$ cat config.mk
export PLATFORM = asap7
export DESIGN_NAME = layer_sequencer
export DESIGN_NICKNAME = d
export VERILOG_FILES = /design/src/rtl/layer_seq_pkg.sv /design/src/rtl/mac_watchdog.sv /design/src/rtl/layer_sequencer.sv
export SDC_FILE = /design/constraint.sdc
export NUM_CORES = 1
export LEC_CHECK = 0
export ABC_AREA = 0
export CORE_UTILIZATION = 38
export CORNER = WC
export CTS_CLUSTER_SIZE = 28
export DETAILED_ROUTE_END_ITERATION = 10
export DONT_BUFFER_PORTS = 1
export GPL_TIMING_DRIVEN = 0
export PLACE_DENSITY = 0.66
export SLEW_MARGIN = 20
export SYNTH_ARGS = -nofsm -noshare
export SYNTH_HDL_FRONTEND = slang
export SYNTH_HIERARCHICAL = 1
export SYNTH_MINIMUM_KEEP_SIZE = 0
export SYNTH_SLANG_ARGS = --single-unit
$ cat constraint.sdc
# times in ps, capacitances in fF
create_clock -name clk -period 510 [get_ports clk]
set_input_delay 76.5 -clock clk [delete_from_list [all_inputs] [get_ports clk]]
set_output_delay 76.5 -clock clk [all_outputs]
set_load 1 [all_outputs]
$ cat src/rtl/layer_seq_pkg.sv
// Shared state encoding and sign-magnitude Q3.12 helpers for the layer sequencer.
package layer_seq_pkg;

   localparam int unsigned WIDTH    = 16;
   localparam int unsigned FRAC     = 12;
   localparam int unsigned SIGN_BIT = 15;

   typedef enum logic [2:0] {
      StIdle,
      StLoad,
      StRun,
      StCapture,
      StFinish,
      StErr
   } seq_state_e;

   // Sign-magnitude: any value with the sign bit set, including -0, clamps to zero.
   function automatic logic [WIDTH-1:0] relu(input logic [WIDTH-1:0] x);
      return x[SIGN_BIT] ? '0 : x;
   endfunction

endpackage

$ cat src/rtl/mac_watchdog.sv
// Run-phase watchdog: counts enabled cycles and raises tc once TIMEOUT-1 is reached.
module mac_watchdog #(
   parameter int unsigned TIMEOUT = 1024
) (
   input  logic clk,
   input  logic reset,
   input  logic clear,
   input  logic enable,
   output logic tc
);

   localparam int unsigned CW = $clog2(TIMEOUT + 1);

   logic [CW-1:0] count_q;

   always_ff @(posedge clk) begin
      if (reset || clear) begin
         count_q <= '0;
      end else if (enable && !tc) begin
         count_q <= count_q + 1'b1;
      end
   end

   assign tc = (count_q == CW'(TIMEOUT - 1));

endmodule

$ cat src/rtl/layer_sequencer.sv
// Sequences the shared MAC engine across one fully-connected layer, one neuron at a time.
// Build option: define LAYER_SEQ_RELU_EN to clamp negative results to zero at capture.
module layer_sequencer
   import layer_seq_pkg::*;
#(
   parameter int unsigned NUM_NEURONS = 4,
   parameter int unsigned NUM_INPUTS  = 12,
   parameter int          BASE_ADDR   = 0,
   parameter int unsigned MAC_IDLE    = 2,
   parameter int unsigned TIMEOUT     = 1024
) (
   input  logic                              clk,
   input  logic                              reset,
   input  logic                              start,
   output logic                              mac_run,
   output logic signed [31:0]                mac_start,
   output logic signed [31:0]                mac_size,
   input  logic                              mac_done,
   input  logic [WIDTH-1:0]                  mac_out,
   output logic [NUM_NEURONS-1:0][WIDTH-1:0] neuron_out,
   output logic                              out_valid,
   output logic                              busy,
   output logic                              done,
   output logic                              error
);

   localparam int unsigned NW = (NUM_NEURONS > 1) ? $clog2(NUM_NEURONS) : 1;
   localparam int unsigned IW = (MAC_IDLE > 1) ? $clog2(MAC_IDLE) : 1;
   localparam logic [NW-1:0] LAST_N    = NW'(NUM_NEURONS - 1);
   localparam logic [IW-1:0] LAST_IDLE = IW'(MAC_IDLE - 1);

   seq_state_e       state_q;
   logic [NW-1:0]    n_q;
   logic [IW-1:0]    idle_cnt_q;
   logic [WIDTH-1:0] cap_val;
   logic             wd_tc;

`ifdef LAYER_SEQ_RELU_EN
   assign cap_val = relu(mac_out);
`else
   assign cap_val = mac_out;
`endif

   assign mac_size = NUM_INPUTS;

   // Held clear outside RUN, so every neuron starts its RUN phase from zero.
   mac_watchdog #(
      .TIMEOUT (TIMEOUT)
   ) u_watchdog (
      .clk    (clk),
      .reset  (reset),
      .clear  (state_q != StRun),
      .enable (state_q == StRun),
      .tc     (wd_tc)
   );

   always_ff @(posedge clk) begin
      if (reset) begin
         state_q    <= StIdle;
         n_q        <= '0;
         idle_cnt_q <= '0;
         mac_run    <= 1'b0;
         mac_start  <= BASE_ADDR;
         neuron_out <= '0;
         out_valid  <= 1'b0;
         busy       <= 1'b0;
         done       <= 1'b0;
         error      <= 1'b0;
      end else begin
         done <= 1'b0;
         unique case (state_q)
            StIdle, StErr: begin
               if (start) begin
                  state_q    <= StLoad;
                  n_q        <= '0;
                  idle_cnt_q <= '0;
                  mac_start  <= BASE_ADDR;
                  out_valid  <= 1'b0;
                  busy       <= 1'b1;
                  error      <= 1'b0;
               end
            end
            StLoad: begin
               if (idle_cnt_q == LAST_IDLE) begin
                  state_q <= StRun;
                  mac_run <= 1'b1;
               end else begin
                  idle_cnt_q <= idle_cnt_q + 1'b1;
               end
            end
            StRun: begin
               // A completion on the terminal-count cycle still counts as success.
               if (mac_done) begin
                  state_q <= StCapture;
                  mac_run <= 1'b0;
               end else if (wd_tc) begin
                  state_q <= StErr;
                  mac_run <= 1'b0;
                  busy    <= 1'b0;
                  error   <= 1'b1;
               end
            end
            StCapture: begin
               neuron_out[n_q] <= cap_val;
               if (n_q == LAST_N) begin
                  state_q <= StFinish;
               end else begin
                  state_q    <= StLoad;
                  n_q        <= n_q + 1'b1;
                  idle_cnt_q <= '0;
                  mac_start  <= mac_start + NUM_INPUTS;
               end
            end
            StFinish: begin
               state_q   <= StIdle;
               done      <= 1'b1;
               out_valid <= 1'b1;
               busy      <= 1'b0;
            end
            default: begin
               state_q <= StIdle;
               mac_run <= 1'b0;
               busy    <= 1'b0;
            end
         endcase
      end
   end

endmodule

==> summary.md, run 1 <==
| Metric | Value |
|---|---|
| Gp weighted congestion | about 0.54 |
| Maxcap violations | 0 |
| WP buf/inv | 4 |
| Clock Sinks | 116 |
| Final Hold Viols | 0 |
| Critical Path Max Stage Delay | 90 ps |
| Psw | roughly 0.17 mW |
| Vias in the first global route | 5,487 |
| Cell row count | 56 |
| Worst min path class | in -> reg |
| Seq cells post-synth | about 120 |
| Register area | 33.83 um2 |
| Slew headroom | 68.54% |
| Clk pwr share | 43.4% |
| CP startpoint kind | flip-flop |
| Worst Path Arrival | approximately 580 ps |
| Area of the multi-input gates | 36.14 um2 |
| Final Skew | 8.053 ps |
| Clock Latency Late Sink | 124 ps |
| First drt pass iteration count | 3 |
| Part of the power in registers | 38.9% |
| Root buf cell | BUFx4 |
| CP Max Fanout | 10 |
| Max Fclk | 2092 MHz |
| Warnings, synthesis | 33 |
| Via/cell ratio | about 6.4 |
| PD cells | ~5900 mW/mm2 |
| Switch share | around 28% |
| Number of inserted diodes | 0 |
| Int Power | 0.4336 mW |
| Core ar. | 231.9 um2 |
| Tmin final | 478.0 ps |
| Crit path max-delay family | simple AND/OR/NAND/NOR gates |
| Distinct cells, synth | 38 |
| TritonCTS clock tree | built |
| First-pass GRT wire length | 2867 um |
| Post-Route WL | 1882 um |
| Critical path class | reg -> reg |
| FILL cells | about 1,200 |
| Largest net degree at the start of global routing | 17 |
| Gr ovfl total | 0 |
| DRC violations left | 0 |
| CTS buffer count | 17 |
| Clock slew at reported path FFs | 23 ps |
| Worst Max-Slew Pin Slew | 100.7 ps |
| HPWL after DPL | 1364 um |
| Syn Inst Count | between 700 and 800 |
| I/O pins | 153 |
| Placed cell count | 866 |
| Die Y | 17.38 um |
| Nets | 823 |
| Worst vdd ir | ~0.0019 V |
| Reg-to-reg slack, setup | 32 ps |
| Status | finished, final reports clean |
| Final period util | about 94% |
| Clock Path Buffers | 2 |
| Synthesized area | 89.86 um2 |
| All-Layer GR Usage | under 10% |
| Routed vias | approximately 6,000 |
| Area delta synth->final | 14.88% |
| Commonest non-fill, non-tap cells in the layout | DFFHQNx1, INVx1, BUFx2 |
| Leak | 1665 nW |
| Commonest non-fill, non-tap cell in the layout | DFFHQNx1 |
| RSZ-0062 raised after global routing | false |
| Sequential area share after synthesis | 37.64% |
| Worst Setup End Kind | flip-flop |
| Drt initial violations | 146 |
| Combinational share of power | 17.7% |
| IO buf count | 0 |
| Setup_tns | 0 ps |
| Mapped Avg Cell Area | 0.1245 um2 |
| Starting Density | about 39% |
| Pins over their slew limit | 0 |
| CP required | 610 ps |
| Post-CTS Setup Inserts | 0 |
| Die width | 17.38 um |
| H-tree depth | 4 |
| Worst path cell trace | BUFx3 > NAND2x1 > OR2x2 > BUFx2 > INVx1 > INVx2 > OR3x1 > AO21x1 > XOR2x2 > AND2x2 |
| Die area | 302.0 um2 |
| ANT nets after route | 0 |
| Non-Filler Instances | approximately 930 |
| Drt wl/cell | 2.028 um |
| CP max stage cell | DFFHQNx1 |
| Final setup fails | 0 |
| Share of cells above drive strength 1 | between 40 and 50% |
==> layout make-up <==
type	instances	area share [%]
tie cells	34	1.441
multi-input cells	353	35.01
inverters	115	4.901
flip-flops and latches	116	32.77
plain buffers	136	14.29
well taps	112	3.164
repair buffers	30	2.119
clock inverters	12	2.076
clock buffers	20	4.223
==> logic make-up (layout without fill, tap and decap cells) <==
| logic type | after synthesis | count (layout) | synth area share (%) |
|---|---|---|---|
| and+or+nand+nor | 201 | 201 | 20.33 |
| adders and majority gates | 1 | 1 | 0.1460 |
| xor gates and xnor gates | 10 | 10 | 1.801 |
| DFF | 116 | 116 | 37.64 |
| AOI/OAI and AO/OA | 141 | 141 | 17.95 |
| other | 2 | 34 | 0.09736 |
| buffers and inverters | 251 | 313 | 22.03 |
==> worst min-delay path, cell delays in order <==
cell and delay, ps:
AOI21x1 11, BUFx2 44, AND3x1 29
==> per-layer routing <==
| metal | wire [um] | vias to the layer above | track usage (%) |
|---|---|---|---|
| M1 | - | 2385 | - |
| M4 | 184 | 94 | 3.620 |
| M7 | 0 | - | 0 |
| M3 | 829 | 309 | 13.72 |
| M2 | 794 | 3183 | 17.29 |
| M6 | 0 | 0 | 0 |
| M5 | 74 | 0 | 2.510 |
==> worst paths after layout <==
path | startpoint | end | cells past startpoint
setup / recovery | state_q[0]$_SDFFE_PP0P_ | u_watchdog/count_q[6]$_SDFFE_PP0P_ | 10
hold / removal | reset | mac_start[14]$_SDFFE_PP0P_ | 3
setup reg to reg | state_q[0]$_SDFFE_PP0P_ | u_watchdog/count_q[6]$_SDFFE_PP0P_ | 10
hold reg to reg | u_watchdog/count_q[0]$_SDFFE_PP0P_ | u_watchdog/count_q[0]$_SDFFE_PP0P_ | 1
==> power by group through the flow <==
stage | Combinational [mW] | Clock, mW | Sequential [mW]
floorplan | 0.0915 | 0 | 0.242
global placement | 0.102 | 0 | 0.243
detailed placement | 0.103 | 0 | 0.243
CTS | 0.105 | 0.265 | 0.235
global route | 0.113 | 0.273 | 0.236
finish | 0.107 | 0.262 | 0.235
==> timing repair <==
| item | in CTS | in global routing |
|---|---|---|
| endpoints found under the setup margin | 0 | 1 |
| hold buffers | 17 | 13 |
| endpoints found under the hold margin | 40 | 34 |
| resized for setup | 0 | 1 |
==> stage by stage <==
stage | total power, mW | util (%) | worst slack (ps) | hold WS [ps] | cell area, um2
after floorplan | 0.3332 | - | 46.02 | 70.29 | 91.26
after global placement | 0.3448 | 40.76 | 20.72 | 72.36 | 94.52
after detailed placement | 0.3451 | 40.76 | 20.72 | 72.91 | 94.52
after CTS | 0.6056 | 44.10 | 18.65 | 0.1795 | 102.3
after global routing | 0.6220 | 44.52 | 14.63 | 14.69 | 103.2
final | 0.6041 | 44.52 | 32.03 | 18.42 | 103.2
==> registers in the layout, indices dropped and copies added, names as in the netlist <==
register / cells
u_watchdog/count_q: 11
n_q: 2
mac_run: 1
idle_cnt_q: 1
done: 1
mac_start: 30
busy: 1
error: 1
out_valid: 1
neuron_out: 64
state_q: 3
==> Yosys cell counts (all sizes together) <==
cell type  instances  share of area, %
AND2              15               1.5
AND3              24               2.4
AND4               3              0.34
AO21              22               2.2
AO211              1              0.26
AO22               1              0.15
AO31               2              0.52
AOI21             13               1.7
AOI211             2              0.39
BUF              136                16
DFFHQN           116                38
INV              115               5.6
MAJ                1              0.15
NAND2             74               7.2
NOR2              12               1.2
NOR3               2              0.36
OA21              15               1.7
OA211             70               9.1
OA22               1              0.16
OAI21             14               1.8
OR2               13               1.3
OR3               34               3.3
OR4               22               2.5
OR5                2              0.26
TIEHI              1             0.049
TIELO              1             0.049
XNOR2              8               1.4
XOR2               2              0.37
No activity file was read; power rests on OpenSTA's default activity.
==> inputs of run 2 (changes only) <==
--- a/config.mk
+++ b/config.mk
@@ -6,6 +6,7 @@
 export NUM_CORES = 1
 export LEC_CHECK = 0
 export ABC_AREA = 0
+export CORE_MARGIN = 1
 export CORE_UTILIZATION = 38
 export CORNER = WC
 export CTS_CLUSTER_SIZE = 28
@@ -16,6 +17,4 @@
 export SLEW_MARGIN = 20
 export SYNTH_ARGS = -nofsm -noshare
 export SYNTH_HDL_FRONTEND = slang
-export SYNTH_HIERARCHICAL = 1
-export SYNTH_MINIMUM_KEEP_SIZE = 0
 export SYNTH_SLANG_ARGS = --single-unit
==> run 2 against run 1 <==
Clock-buffer cell count rose by 1. Clock skew grew 4.4 ps. Maximum frequency down 0.14%. Worst setup slack lost 0.66 ps. Cell count is 1.8% lower. Hold slack worse by 13 ps. Wire length fell by 3.6%. Critical path type unchanged. Highest routed layer unchanged.
==> summary.md, run 2 <==
| Metric | Value |
|---|---|
| Post-Route WL | 1815 um |
| Commonest non-fill, non-tap cells in the layout | BUFx2, DFFHQNx1, INVx1 |
| Combinational share of power | a little under a fifth |
| Largest reg by FF count | neuron_out |
| Clk pwr share | 42.7% |
| Maxcap violations | 0 |
| Drt initial violations | a little over 100 |
| Final setup fails | 0 |
| Util after Layout | between 40 and 50% |
| Syn Inst Count | 708 |
| Int Power | 0.4574 mW |
| CP max stage cell | OR4x1 |
| Warnings, synthesis | 1 |
| FF-to-FF Start | state_q[2]$_SDFFE_PP0P_ |
| Synthesized area | roughly 85 um2 |
| Via/cell ratio | about 6.5 |
| Placed Area | 89.35 um2 |
| Top Registers | neuron_out (64), mac_start (30), u_watchdog.count_q (11) |
| Slew headroom | 57.78% |
| Reg-to-reg slack, setup | 31 ps |
| Pins over their slew limit | 0 |
| Hold Slack | between 5 and 6 ps |
| Core ar. | 221.3 um2 |
| Routed vias | 5,937 |
| CP required | between 600 and 700 ps |
| Area delta synth->final | 14.95% |
| CP startpoint kind | flip-flop |
| Clock Sinks | between 100 and 150 |
| Setup_tns | 0 ps |
| Gr ovfl total | 0 |
| Gp weighted congestion | 0.5386 |
| Most numerous cell in the Yosys netlist | BUFx2 |
| Pwr Total | 0.6338 mW |
| PD cells | 6506 mW/mm2 |
| Crit path from | state_q[2]$_SDFFE_PP0P_ |
| Share of cells above drive strength 1 | 42.07% |
| TritonCTS clock tree | built |
| Max Fclk | between 2000 and 2500 MHz |
| Die Y | 16.93 um |
| Cell row count | 55 |
| IO buf count | 0 |
| Vias in the first global route | 5,203 |
| CTS buffer count | 17 |
| First-pass GRT wire length | 2766 um |
| Tmin final | 478.6 ps |
| Worst vdd ir | 0.002284 V |
| Worst Path Arrival | 582 ps |
| Critical path class | reg -> reg |
| Worst min path class | in -> reg |
| Largest net degree at the start of global routing | 17 |
| Final Instance Area | 97.41 um2 |
| Top cells by area, synth | DFFHQNx1, BUFx2, OA211x2, INVx1, NAND2x1 |
| Final Skew | 12.49 ps |
| Reg2Reg Depth | 7 |
| Final period util | 93.85% |
| Worst Max-Slew Pin Slew | 135.1 ps |
| ANT nets after route | 0 |
| Drt wl/cell | 1.992 um |
| Worst Setup End Kind | flip-flop |
| Post-CTS sizing | 0 |
| Max reg flops | 64 |
| Sequential area share after synthesis | 39.92% |
| Root buf cell | BUFx4 |
| H-tree depth | 4 |
| HPWL after DPL | roughly 1300 um |
| Switch share | between 20 and 30% |
| First drt pass iteration count | 4 |
| Synth Flop Type | DFFHQNx1 |
| Die width | roughly 17 um |
| Critical Path End | neuron_out[7]$_SDFFE_PP0P_ |
| Clock Path Buffers | 2 |
| All-Layer GR Usage | about 7.7% |
| Part of the power in registers | 38.6% |
| Final Hold Viols | 0 |
| Reg-to-reg critical path endpoint | neuron_out[7]$_SDFFE_PP0P_ |
| Distinct cells, synth | 40 |
| Non-Filler Instances | 911 |
| Seq cells post-synth | approximately 120 |
| Status | finished, final reports clean |
| Worst slack, placed | between 40 and 50 ps |
| I/O pins | 153 |
| Starting Density | roughly two fifths |
| Worst path cell trace | BUFx2 > NAND2x1 > OR4x1 > BUFx2 > NAND2x1 > OA211x2 > BUFx2 |
| Yosys top cell by area | DFFHQNx1 |
| CP Max Fanout | 10 |
| Number of inserted diodes | 0 |
| Die area | 286.7 um2 |
| Mapped Avg Cell Area | 0.1197 um2 |
| PnR worst setup slack | ~31 ps |
| Commonest non-fill, non-tap cell in the layout | BUFx2 |
| Critical Path Max Stage Delay | a little over 90 ps |
| Clock slew at reported path FFs | 22 ps |
| RSZ-0062 raised after global routing | false |
| DRC violations left | 0 |
| Area share of the largest cell type after synthesis | 39.92% |
| Synth async-reset ratio | 0% |
| Clock Latency Late Sink | roughly 130 ps |
| Leak | between 1000 and 1500 nW |
| Placed cell count | 850 |
| Most frequent cells after synthesis | BUFx2, DFFHQNx1, INVx1 |
| Cell mode on critical path | BUFx2 |
| Nets | 809 |
| Psw | roughly 0.18 mW |
-- run 2: cell types whose count changed after synthesis, sizes merged, moves of 4 or more --
cell,previous run,this run
NAND2,74,57
OR3,34,21
OR4,22,18
AO21,22,34
AOI21,13,9
-- run 2: power by group through the flow --
stage               sequential, mW  combinational [mW]  clock (mW)
floorplan                    0.251              0.0981           0
global placement             0.252               0.111           0
detailed placement           0.252               0.111           0
CTS                          0.245               0.116       0.272
global route                 0.245               0.126       0.281
finish                       0.245               0.118       0.271
-- run 2: layout make-up --
type                    instances  area [um2]
well taps                     110       3.208
flip-flops and latches        116       33.83
fillers                      1100       123.9
repair buffers                 30       2.187
multi-input cells             338       35.52
clock inverters                10      0.9914
clock buffers                  21       4.884
inverters                     114       5.001
tie cells                      34       1.487
plain buffers                 138       10.31
-- run 2: worst min path at each step --
| stage | startpoint | slack, ps | cells after the start | to |
|---|---|---|---|---|
| 6_report | reset | 5 | 3 | n_q[1]$_SDFFE_PP0P_ |
| 5_1_grt | reset | 2 | 3 | n_q[1]$_SDFFE_PP0P_ |
| 4_1_cts | mac_out[4] | 0.02 | 2 | neuron_out[4]$_SDFFE_PP0P_ |
| 3_5_place_dp | reset | 72 | 1 | mac_run$_SDFFE_PP0P_ |
| 3_3_place_gp | reset | 71 | 1 | mac_run$_SDFFE_PP0P_ |
| 2_1_floorplan | reset | 70 | 1 | mac_run$_SDFFE_PP0P_ |
-- run 2: critical path: cells and delay by family (launching register included) --
family | cells | cell delay (ps)
buf+inv | 3 | 163
flops | 1 | 89
simple gates | 3 | 154
compound gates | 1 | 42
-- run 2: cell families (layout without fill, tap and decap cells) --
kind of cell	after synthesis	count (layout)	share of synthesized area, %
xor+xnor	11	11	2.082
compound gates	155	155	20.78
buf+inv	252	313	18.07
fa+ha+maj	1	1	0.1549
simple gates	171	171	18.89
other cells	2	34	0.1032
flops	116	116	39.92
-- run 2: repair_timing --
item / CTS / global route
setup buffers: 0 / 0
endpoints found under the hold margin: 23 / 51
hold buffers: 14 / 16
-- run 2: metal layers --
metal | wire (um) | global-route usage [%] | vias up
M7 | 0 | 0 | -
M6 | 0 | 0 | 0
M5 | 68 | 2.293 | 0
M4 | 233 | 4.895 | 83
M3 | 809 | 13.99 | 356
M2 | 704 | 16.89 | 3132
M1 | - | - | 2366
==> inputs of run 3 (changes only) <==
--- a/config.mk
+++ b/config.mk
@@ -7,14 +7,14 @@
 export LEC_CHECK = 0
 export ABC_AREA = 0
 export CORE_MARGIN = 1
-export CORE_UTILIZATION = 38
+export CORE_UTILIZATION = 39
 export CORNER = WC
 export CTS_CLUSTER_SIZE = 28
 export DETAILED_ROUTE_END_ITERATION = 10
 export DONT_BUFFER_PORTS = 1
-export GPL_TIMING_DRIVEN = 0
-export PLACE_DENSITY = 0.66
+export PLACE_DENSITY = 0.67
 export SLEW_MARGIN = 20
 export SYNTH_ARGS = -nofsm -noshare
 export SYNTH_HDL_FRONTEND = slang
 export SYNTH_SLANG_ARGS = --single-unit
+export TNS_END_PERCENT = 100
==> run 3 against run 2 <==
Maximum frequency is 3.4% higher. Wire length is 4.4% lower. Combinational power is 14% lower. Clock skew is 3.7 ps lower. Clock power hardly changed.
==> summary.md, run 3 (synthesized netlist as in run 2, its figures left out) <==
| Metric | Value |
|---|---|
| Status | finished, final reports clean |
| TritonCTS clock tree | built |
| Post-CTS Setup Inserts | 0 |
| Share of cells above drive strength 1 | 30.27% |
| Pins over their slew limit | 0 |
| PD cells | 7069 mW/mm2 |
| Clock Latency Late Sink | 124 ps |
| Maxcap violations | 0 |
| CP startpoint kind | flip-flop |
| Largest net degree at the start of global routing | between 40 and 50 |
| CTS buffer count | 17 |
| Drt wl/cell | ~2.2 um |
| Worst Max-Slew Pin Slew | 186.5 ps |
| Core ar. | between 200 and 250 um2 |
| Reg2Reg Depth | 5 |
| DRC violations left | 0 |
| M4 routed WL | 220 um |
| CP required | 610 ps |
| IO buf count | 0 |
| Clock slew at reported path FFs | 23 ps |
| Worst Path Arrival | 562 ps |
| Vias in the first global route | about 5,200 |
| Critical path class | reg -> reg |
| Clock Sinks | ~120 |
| Starting Density | 39.57% |
| Reg-to-reg slack, setup | 47 ps |
| Drt initial violations | 132 |
| M3 WL | between 800 and 900 um |
| First drt pass iteration count | 4 |
| Number of inserted diodes | 0 |
| Tmin final | 462.8 ps |
| Final period util | 90.74% |
| Worst Setup End Kind | flip-flop |
| Final Hold Viols | 0 |
| Gr ovfl total | 0 |
| Max Fclk | 2161 MHz |
| Final Skew | 8.782 ps |
| I/O pins | 153 |
| ANT nets after route | 0 |
| Commonest non-fill, non-tap cell in the layout | DFFHQNx1 |
| Hold Slack | 6.814 ps |
| Slew headroom | 41.71% |
| Util after Layout | about two fifths |
| All-Layer GR Usage | ~7.5% |
| Pwr Total | 0.6225 mW |
| FF-to-FF Start | state_q[0]$_SDFFE_PP0P_ |
| Routed vias | 5,568 |
| Critical Path End | mac_start[26]$_SDFFE_PP0P_ |
| Die area | 280.2 um2 |
| Die width | approximately 17 um |
| Cell row count | 54 |
| Root buf cell | BUFx4 |
| Top Registers | neuron_out (64), mac_start (30), u_watchdog.count_q (11) |
| Die Y | 16.74 um |
| Largest reg by FF count | neuron_out |
| Gp weighted congestion | 0.5570 |
| Worst vdd ir | 0.002215 V |
| H-tree depth | 4 |
| Non-Filler Instances | a little under 800 |
| Nets | 671 |
| Via/cell ratio | 7.212 |
| Post-CTS sizing | 0 |
| Reg-to-reg critical path endpoint | mac_start[26]$_SDFFE_PP0P_ |
| Post-Route WL | about 1700 um |
| Placed cell count | 719 |
| M2 WL | 630 um |
| Area delta synth->final | 3.923% |
| Setup_tns | 0 ps |
| Worst min path class | in -> reg |
| First-pass GRT wire length | 2709 um |
| Commonest non-fill, non-tap cells in the layout | DFFHQNx1, INVx1, OA211x2 |
| RSZ-0062 raised after global routing | false |
| Crit path from | state_q[0]$_SDFFE_PP0P_ |
| HPWL after DPL | between 1000 and 1500 um |
| Final setup fails | 0 |
| Clock Path Buffers | 2 |
| CP Max Fanout | 17 |
| Hold Startpoint | reset |
| Max reg flops | 64 |
| Leak | 1123 nW |
## run 3: critical path, stage by stage (launching register included)
cell and delay, ps:
DFFHQNx1 114, XNOR2x2 82, NAND2x2 61, AO21x1 81, OR5x1 57, AND3x2 41
## run 3: how the worst min path moves through the flow
stage                                    endpoint  slack [ps]  cells past startpoint
after CTS                 state_q[2]$_SDFFE_PP0P_         0.6                      3
after global routing      state_q[2]$_SDFFE_PP0P_         0.7                      3
after detailed placement     mac_run$_SDFFE_PP0P_          72                      1
after global placement    state_q[2]$_SDFFE_PP0P_          72                      1
final                     idle_cnt_q$_SDFFE_PP0P_           7                      2
after floorplan              mac_run$_SDFFE_PP0P_          70                      1
## run 3: report_power, final
group          internal, mW  leakage (nW)  switching (mW)
Clock                 0.168           121           0.106
Sequential            0.235           293          0.0106
Combinational        0.0412           709          0.0602
Total                 0.444          1120           0.177
## run 3: layer usage
metal	share of wire, %	vias up	track usage [%]
M7	0	-	0
M6	0	0	0
M5	3.9	0	2.406
M4	13	83	4.033
M3	47	418	14.50
M2	36	2976	15.92
M1	-	2091	-
## run 3: what timing repair did
action | in CTS | in global routing
hold endpoints to repair | 74 | 0
hold buffers | 21 | 0
setup endpoints to repair | 0 | 0
## run 3: area by class of cell
class                      instances  area, um2
inverter                         114      5.016
clock buffer                      21      4.753
timing repair buffer              30      2.260
multi-input combinational        338      35.52
clock inverter                    11      2.056
tie                               34      1.487
sequential                       116      33.83
tap                              108      3.149
fill                            1012      126.1
## run 3: per-stage QoR
| step | area (um2) | setup WS (ps) |
|---|---|---|
| 2_1_floorplan | 86.14 | 81.09 |
| 3_3_place_gp | 79.72 | 62.76 |
| 3_5_place_dp | 79.72 | 51.32 |
| 4_1_cts | 88.06 | 50.48 |
| 5_1_grt | 88.06 | 34.37 |
| 6_report | 88.06 | 47.22 |
